## src/rtl/dev_reshuffler_pkg.sv

```systemverilog
// Shared reshuffler definitions: tile geometry and the tile type used by
// the gather stage and the reshuffler core.
package dev_reshuffler_pkg;

    localparam int SpatPar   = 8;                 // rows per tile, must be >= 2
    localparam int DataWidth = 64;                // bits per row
    localparam int RowIdxW   = $clog2(SpatPar);   // derived, not overridden
    localparam int TileCntW  = 16;                // emitted-tile counter width

    typedef logic [DataWidth-1:0]               row_t;
    typedef logic [RowIdxW-1:0]                 row_idx_t;
    typedef logic [SpatPar-1:0][DataWidth-1:0]  tile_t;

endpackage

```

## src/rtl/dev_reshuffler_gather_if.sv

```systemverilog
// Bundle between a row streamer, the gather stage and the reshuffler input.
//
// Handshake: both channels are valid/ready. A transfer happens on a rising
// clock edge where valid and ready are both high. Once tile_valid_o is high,
// it and tile_o hold until that transfer; the producer never lowers valid or
// changes data while waiting. row_last_i has meaning only alongside an
// accepted row.
interface dev_reshuffler_gather_if;
    import dev_reshuffler_pkg::*;

    row_t                 row_i;
    logic                 row_valid_i;
    logic                 row_last_i;
    logic                 row_ready_o;
    tile_t                tile_o;
    logic                 tile_valid_o;
    logic                 tile_ready_i;
    logic [TileCntW-1:0]  tile_cnt_o;

    // Upstream streamer plus downstream reshuffler side.
    modport master (
        output row_i, row_valid_i, row_last_i, tile_ready_i,
        input  row_ready_o, tile_o, tile_valid_o, tile_cnt_o
    );

    // Gather stage side.
    modport slave (
        input  row_i, row_valid_i, row_last_i, tile_ready_i,
        output row_ready_o, tile_o, tile_valid_o, tile_cnt_o
    );

endinterface

```

## src/rtl/dev_gather_tile_buf.sv

```systemverilog
// One tile register: writes a single row slot per cycle, or clears the
// whole tile. Clear wins, so a popped buffer always restarts at zero.
module dev_gather_tile_buf
    import dev_reshuffler_pkg::*;
(
    input  logic     clk_i,
    input  logic     rst_ni,
    input  logic     wr_en_i,
    input  row_idx_t wr_idx_i,
    input  row_t     row_i,
    input  logic     clr_i,
    output tile_t    tile_o
);

    tile_t tile_q;

    // Tile storage: reset/clear to zero, otherwise write the addressed row.
    always_ff @(posedge clk_i or negedge rst_ni) begin
        if (!rst_ni) begin
            tile_q <= '0;
        end else if (clr_i) begin
            tile_q <= '0;
        end else if (wr_en_i) begin
            tile_q[wr_idx_i] <= row_i;
        end
    end

    assign tile_o = tile_q;

endmodule

```

## src/rtl/dev_reshuffler_gather.sv

```systemverilog
// Gather stage: packs SpatPar rows into a tile using two ping-pong buffers
// so one tile can fill while the previous one waits on the reshuffler.
module dev_reshuffler_gather
    import dev_reshuffler_pkg::*;
(
    input  logic                    clk_i,
    input  logic                    rst_ni,
    dev_reshuffler_gather_if.slave  bus
);

    logic                wr_sel_q, wr_sel_d;
    logic                rd_sel_q, rd_sel_d;
    row_idx_t            row_idx_q, row_idx_d;
    logic [1:0]          full_cnt_q, full_cnt_d;
    logic [TileCntW-1:0] tile_cnt_q, tile_cnt_d;

    logic  row_ready;
    logic  tile_valid;
    logic  accept;
    logic  close;
    logic  pop;
    tile_t buf_tile [2];

    // Ready and valid come only from full_cnt, never from the other side's
    // handshake inputs, so there is no combinational path through the block.
    assign row_ready  = (full_cnt_q < 2'd2);
    assign tile_valid = (full_cnt_q != 2'd0);

    assign accept = bus.row_valid_i && row_ready;
    assign close  = accept &&
                    ((row_idx_q == row_idx_t'(SpatPar - 1)) || bus.row_last_i);
    assign pop    = tile_valid && bus.tile_ready_i;

    // Write and clear never hit the same buffer: when both pointers are equal
    // either nothing is full (no pop) or both are full (no accept).
    for (genvar i = 0; i < 2; i++) begin : g_buf
        dev_gather_tile_buf u_buf (
            .clk_i    (clk_i),
            .rst_ni   (rst_ni),
            .wr_en_i  (accept && (wr_sel_q == 1'(i))),
            .wr_idx_i (row_idx_q),
            .row_i    (bus.row_i),
            .clr_i    (pop && (rd_sel_q == 1'(i))),
            .tile_o   (buf_tile[i])
        );
    end

    // Next-state: pointers, slot index, occupancy and the tile counter.
    always_comb begin
        wr_sel_d   = wr_sel_q;
        rd_sel_d   = rd_sel_q;
        row_idx_d  = row_idx_q;
        full_cnt_d = full_cnt_q;
        tile_cnt_d = tile_cnt_q;

        if (accept) begin
            if (close) begin
                row_idx_d = '0;
                wr_sel_d  = ~wr_sel_q;
            end else begin
                row_idx_d = row_idx_q + row_idx_t'(1);
            end
        end

        if (pop) begin
            rd_sel_d   = ~rd_sel_q;
            tile_cnt_d = tile_cnt_q + TileCntW'(1);
        end

        unique case ({close, pop})
            2'b10:   full_cnt_d = full_cnt_q + 2'd1;
            2'b01:   full_cnt_d = full_cnt_q - 2'd1;
            default: full_cnt_d = full_cnt_q;
        endcase
    end

    // State register.
    always_ff @(posedge clk_i or negedge rst_ni) begin
        if (!rst_ni) begin
            wr_sel_q   <= 1'b0;
            rd_sel_q   <= 1'b0;
            row_idx_q  <= '0;
            full_cnt_q <= 2'd0;
            tile_cnt_q <= '0;
        end else begin
            wr_sel_q   <= wr_sel_d;
            rd_sel_q   <= rd_sel_d;
            row_idx_q  <= row_idx_d;
            full_cnt_q <= full_cnt_d;
            tile_cnt_q <= tile_cnt_d;
        end
    end

    // With nothing full, rd_sel points at the buffer being filled; mask it so
    // an idle output shows zero rather than a partial tile.
    assign bus.tile_o       = tile_valid ? buf_tile[rd_sel_q] : '0;
    assign bus.tile_valid_o = tile_valid;
    assign bus.row_ready_o  = row_ready;
    assign bus.tile_cnt_o   = tile_cnt_q;

endmodule

```

## src/flat_wrapper.sv

```systemverilog
// flat-port wrapper written by rule: the top's interface ports become plain ports
module dev_reshuffler_gather_flat import dev_reshuffler_pkg::*;
  (clk_i, rst_ni, bus_row_i, bus_row_valid_i, bus_row_last_i, bus_tile_ready_i, bus_row_ready_o, bus_tile_o, bus_tile_valid_o, bus_tile_cnt_o);
  dev_reshuffler_gather_if bus_i ();
  input  logic clk_i;
  input  logic rst_ni;
  input wire logic [$bits(bus_i.row_i)-1:0] bus_row_i;
  input wire logic [$bits(bus_i.row_valid_i)-1:0] bus_row_valid_i;
  input wire logic [$bits(bus_i.row_last_i)-1:0] bus_row_last_i;
  input wire logic [$bits(bus_i.tile_ready_i)-1:0] bus_tile_ready_i;
  output wire logic [$bits(bus_i.row_ready_o)-1:0] bus_row_ready_o;
  output wire logic [$bits(bus_i.tile_o)-1:0] bus_tile_o;
  output wire logic [$bits(bus_i.tile_valid_o)-1:0] bus_tile_valid_o;
  output wire logic [$bits(bus_i.tile_cnt_o)-1:0] bus_tile_cnt_o;
  assign bus_i.row_i = bus_row_i;
  assign bus_i.row_valid_i = bus_row_valid_i;
  assign bus_i.row_last_i = bus_row_last_i;
  assign bus_i.tile_ready_i = bus_tile_ready_i;
  assign bus_row_ready_o = bus_i.row_ready_o;
  assign bus_tile_o = bus_i.tile_o;
  assign bus_tile_valid_o = bus_i.tile_valid_o;
  assign bus_tile_cnt_o = bus_i.tile_cnt_o;
  dev_reshuffler_gather u_core (.clk_i(clk_i), .rst_ni(rst_ni), .bus(bus_i));
endmodule
```

## config.mk

```make
export PLATFORM = asap7
export DESIGN_NAME = dev_reshuffler_gather_flat
export DESIGN_NICKNAME = d
export VERILOG_FILES = /design/src/rtl/dev_reshuffler_pkg.sv /design/src/rtl/dev_reshuffler_gather_if.sv /design/src/rtl/dev_gather_tile_buf.sv /design/src/rtl/dev_reshuffler_gather.sv /design/src/flat_wrapper.sv
export SDC_FILE = /design/constraint.sdc
export NUM_CORES = 2
export LEC_CHECK = 0
export BUFFER_PORTS_ARGS = -buffer_cell BUFx2_ASAP7_75t_R
export CAP_MARGIN = 5
export CORE_ASPECT_RATIO = 0.75
export CORE_MARGIN = 0.75
export CORE_UTILIZATION = 35
export CORNER = TC
export CTS_BUF_LIST = BUFx8_ASAP7_75t_R
export DETAILED_ROUTE_END_ITERATION = 10
export GPL_TIMING_DRIVEN = 0
export PLACE_DENSITY_LB_ADDON = 0.05
export SYNTH_ARGS = -nofsm -noshare
export SYNTH_HDL_FRONTEND = slang
export SYNTH_SLANG_ARGS = --single-unit
```

## constraint.sdc

```tcl
# times in ps, capacitances in fF
create_clock -name clk_i -period 320 [get_ports clk_i]
set_clock_uncertainty 5 [all_clocks]
set_input_delay 64 -clock clk_i [delete_from_list [all_inputs] [get_ports clk_i]]
set_output_delay 64 -clock clk_i [all_outputs]
set_load 0.5 [all_outputs]
```

; ---- Word level (Yosys, flattened, before mapping)
; Cells that the tools add are included.
[classes]
add_sub_neg = 4
order_cmp = 4
eq_ne = 3
muxes = 14
bitwise_logic = 3
reduce_logical = 14
[ops]
columns = operator, count
row1 = two-way mux 512 bit, 8
row2 = bitwise mux 512 bit, 2
row3 = demux 64 bit (select 3 bit), 1
row4 = two-way mux 64 bit, 1
row5 = "adder 16 x 1 -> 16 bit, second input constant", 1
row6 = logical AND 1 bit, 8
row7 = nonzero test 2 bit, 4
row8 = "less-than comparator 3 x 4 -> 1 bit, second input constant", 1
row9 = one-hot mux 2 bit (2 select lines), 1
row10 = "adder 3 x 1 -> 3 bit, second input constant", 1
row11 = "equality test 3 bit, second input constant", 1
row12 = "greater-or-equal comparator 3 x 1 -> 1 bit, second input constant", 1
row13 = two-way mux 3 bit, 1
row14 = "adder 2 x 1 -> 2 bit, second input constant", 1
row15 = "equality test 2 x 1 -> 1 bit, second input constant", 1
row16 = "equality test 2 bit, second input constant", 1
row17 = "greater-or-equal comparator 2 bit, second input constant", 1
row18 = "less-than comparator 2 bit, second input constant", 1
row19 = NOT 1 bit, 2
row20 = NOT 1 -> 2 bit, 1
row21 = AND reduction 2 bit, 1
row22 = "subtractor 2 x 1 -> 2 bit, second input constant", 1
row23 = logical OR 1 bit, 1
[totals]
regBits = 1047
inputBits = 69
output_inout_bits = 530
word_cells = 63

; ---- Logic depth before layout (Yosys ltp)
[logic_depth]
ltp_word = 7
depth_mapped = 8
mapped_depth_nobuf = 5

; ---- Modules after synthesis
; From an unflattened synthesis, not the netlist that was laid out.
[unflattened]
hier_cells = 6443
hier_area_um2 = 879.466
[by_module_without_submodules]
columns = mod, instances, cells_per_inst, area_each_um2, seq_area_each_um2
row1 = dev_gather_tile_buf, 2, 2315, 357.910, 194.089
row2 = dev_reshuffler_gather, 1, 1813, 163.646, 8.719

; ---- Worst setup path after synthesis
; Ideal clock, no wire load.
[synth_timing]
path_type = reg2out
startpoint = register u_core.full_cnt_q[1]
endpoint = output port bus_tile_o[100]
arrival_time_ps = 245.0
required_ps = 251.0
setup_slack_ps = 6.0
stages_incl_launch_ff = 8
path_buffers = 4
cell_sequence = DFFASRHQNx1 > BUFx6f > AND2x2 > INVx1 > BUFx2 > BUFx2 > BUFx2 > OA211x2
[synth_between]
elab_chain_len = 2
[synth_rtl]
columns = element, line
row1 = from (decl), dev_reshuffler_gather.sv:14  ; logic [1:0] full_cnt_q, full_cnt_d;
row2 = from (signal assigned), dev_reshuffler_gather.sv:89  ; full_cnt_q <= full_cnt_d;
row3 = nonzero test 2 bit, dev_reshuffler_gather.sv:27  ; assign tile_valid = (full_cnt_q != 2'd0);
row4 = two-way mux 512 bit, dev_reshuffler_gather.sv:96  ; assign bus.tile_o = tile_valid ? buf_tile[rd_sel_q] : '0;
row5 = to (decl), flat_wrapper.sv:12  ; output wire logic [$bits(bus_i.tile_o)-1:0] bus_tile_o;
; Every way passes these cells.

; ---- Final worst setup path
[layout_timing]
startpoint = register u_core.full_cnt_q[1]
endpoint = output port bus_tile_o[52]
; Same word-level chain as after synthesis.

==> impl_metrics.env <==
export IMPL_status="finished with violations"
export IMPL_violations="negative setup slack"
export IMPL_fp_row_count=151
export IMPL_ant_nets=0
export IMPL_root_buffer="BUFx8"
export IMPL_ys_seq_elements=1047
export IMPL_firstDrtPassIters=5
export IMPL_final_cell_area_um2=970
export IMPL_crit_path_end_kind="output pin"
export IMPL_start_util=0.351
export IMPL_fin_ws_ps=-173
export IMPL_area_delta_synth_final_pct=24.3
export IMPL_viasPerCell=8.53
export IMPL_first_iter_violations=2013
export IMPL_ys_types=25
export IMPL_rsz0062_at_grt="yes"
export IMPL_yosys_warnings=1
export IMPL_finalHoldViolCount=0
export IMPL_p_leak_nw=726
export IMPL_diodes=0
export IMPL_io_pins=599
export IMPL_yosysSeqAreaShare=0.509
export IMPL_cts_tree="built"
export IMPL_routed_wl_m3_mm=14.3
export IMPL_syn_area_um2=780
export IMPL_io_buffers=598
export IMPL_grt_max_degree=89
export IMPL_drive_above_1_share=0.421
export IMPL_drt_wl_total_mm=32.2
export IMPL_grt_pass1_vias=53300
export IMPL_yosysTopAreaCell="DFFASRHQNx1"
export IMPL_grt_ovfl_total=0
export IMPL_worstMarginPinSlew_ps=272
export IMPL_cts_sinks=1047
export IMPL_cts_buffers=142
export IMPL_htree_levels=4
export IMPL_nets=7357
export IMPL_crit_arrival_ps=424
export IMPL_clock_latency_ps=124
export IMPL_ir_drop_uv=7510
export IMPL_die_w_um=56.0
export IMPL_critPathLaunchType="register"
export IMPL_synth_area_leaders="DFFASRHQNx1 51%, OA211x2 21%, NAND2x1 16%, BUFx2 4.3%, INVx1 3.4%"
export IMPL_m2Wirelength_mm=12.9
export IMPL_period_share=1.54
export IMPL_grt_util_all_layers=0.155
export IMPL_rrSetupSlack_ps=-78
export IMPL_grt_pass1_wl_mm=42.3
export IMPL_m4_length_mm=4.36
export IMPL_crit_type="register to output pin"
export IMPL_cts_max_path_buffers=4
export IMPL_setup_viol=1818
export IMPL_vias=66700
export IMPL_path_max_fanout=10
export IMPL_fillers=11700
export IMPL_slew_headroom=0.149
export IMPL_min_period_ps=493
export IMPL_yosysTopAreaCellShare=0.509
export IMPL_core_area_mm2=0.00222
export IMPL_routedWlPerCell_um=4.12
export IMPL_clkTransAtPathRegs_ps=16
export IMPL_place_hpwl_mm=21.8
export IMPL_cap_violations=0
export IMPL_finalMaxSlewViolations=0
export IMPL_placed_area_um2=890
export IMPL_fin_setup_tns_ps=-142472
export IMPL_min_path_type="input port to register"
export IMPL_pwr_density_cell_mw_per_mm2=22400
export IMPL_crit_required_ps=251
export IMPL_pre_cts_ws_ps=-162
export IMPL_syn_inst=5236
export IMPL_drc_errors=0
export IMPL_synth_avg_cell_area_um2=0.149
export IMPL_dieArea_mm2=0.00238
export IMPL_max_clock_freq_ghz=2.03
export IMPL_die_h_um=42.4
export IMPL_gp_congestion=0.593
worst paths after layout:
check | start | endpoint | cells past startpoint
worst max-delay path | u_core.full_cnt_q[1] | bus_tile_o[52] | 8
worst min-delay path | bus_row_i[54] | u_core.g_buf[1].u_buf.tile_o[502] | 4
worst max register to register | u_core.row_idx_q[1] | u_core.g_buf[0].u_buf.tile_o[481] | 8
worst min register to register | u_core.bus.tile_cnt_o[15] | u_core.bus.tile_cnt_o[15] | 2
max in group asynchronous | rst_ni | u_core.g_buf[1].u_buf.tile_o[458] | 9
min in group asynchronous | rst_ni | u_core.g_buf[1].u_buf.tile_o[488] | 5
layout by cell type, fill, tap and decap left out, types with 67 or more instances in the layout:
cell type / netlist / final
BUFx8: 0 / 175
INVx1: 599 / 645
BUFx2: 464 / 868
BUFx3: 88 / 334
DFFASRHQNx1: 1047 / 1047
TIEHIx1: 1 / 1047
OA211x2: 1411 / 1411
AO22x1: 67 / 67
NAND2x1: 1412 / 1412
BUFx12f: 0 / 102
BUFx6f: 10 / 77
registers in the layout, summed over array words and instances, names as in the netlist:
signal	cells
u_core.g_buf.u_buf.tile_o	1024
u_core.bus.tile_cnt_o	16
u_core.row_idx_q	3
u_core.full_cnt_q	2
u_core.rd_sel_q	1
u_core.wr_sel_q	1
cell families after synthesis:
group,share of synthesized area
buf+inv,0.0886
other cells,0.0000560
compound gates,0.235
xor+xnor,0.00291
flops,0.509
simple gates,0.165
synth_stat cells, drive strengths merged:
cell type,n
OR5,8
NAND2,1413
INV,599
AOI21,4
AO21,2
NAND3,1
DFFASRHQN,1047
XNOR2,13
OR2,2
BUF,562
AND2,10
OR4,12
AND3,1
TIEHI,1
OR3,12
OA211,1411
NOR2,3
OAI21,7
XOR2,1
AO22,127
timing repair:
item	in CTS	in global routing
hold buffers	157	0
setup buffers	22	21
pin swaps	22	30
gates cloned	39	20
endpoints found under the hold margin	517	0
endpoints found under the setup margin	1527	1816
layer usage:
metal  track usage  up-vias
M1               -    20800
M7               0        -
M5          0.0196       16
M3           0.286     5714
M2           0.402    39500
M6         0.00179        2
M4          0.0587      681
power by group:
part	leakage (nW)	total (mW)	internal, mW	switching, mW
combinational	523	11.8	6.37	5.42
clock	43.0	3.35	1.85	1.50
sequential	160	6.55	5.36	1.19
total	726	21.7	13.6	8.12
area by class of cell:
type | instances | area (µm²) | area share
Tap cell | 455 | 13.3 | 0.0137
Multi-Input combinational cell | 3027 | 314 | 0.324
Timing Repair Buffer | 869 | 82.8 | 0.0853
Clock inverter | 58 | 2.77 | 0.00286
Tie cell | 1047 | 45.8 | 0.0472
Sequential cell | 1047 | 397 | 0.409
Buffer | 555 | 57.7 | 0.0595
Inverter | 599 | 26.3 | 0.0271
Clock buffer | 172 | 30.1 | 0.0310
stage by stage:
stage / std cells / hold slack [ps] / utilization / total power [mW]
after floorplan: 6282 / 37.8 / - / 13.3
after global placement: 7335 / 61.6 / 0.398 / 16.5
after detailed placement: 7353 / 61.7 / 0.401 / 16.5
after CTS: 7801 / 0.0207 / 0.432 / 21.1
after global routing: 7829 / 5.57 / 0.437 / 22.4
final: 7829 / 12.9 / 0.437 / 21.7
critical path, cell delays in order (launching register included):
cell	delay [ps]
DFFASRHQNx1	62
BUFx6f	22
AND2x4	21
INVx5	11
BUFx12f	21
BUFx12f	30
BUFx6f	38
OA211x2	39
BUFx2	21
Note: power is estimated with default switching activity, not from simulation.
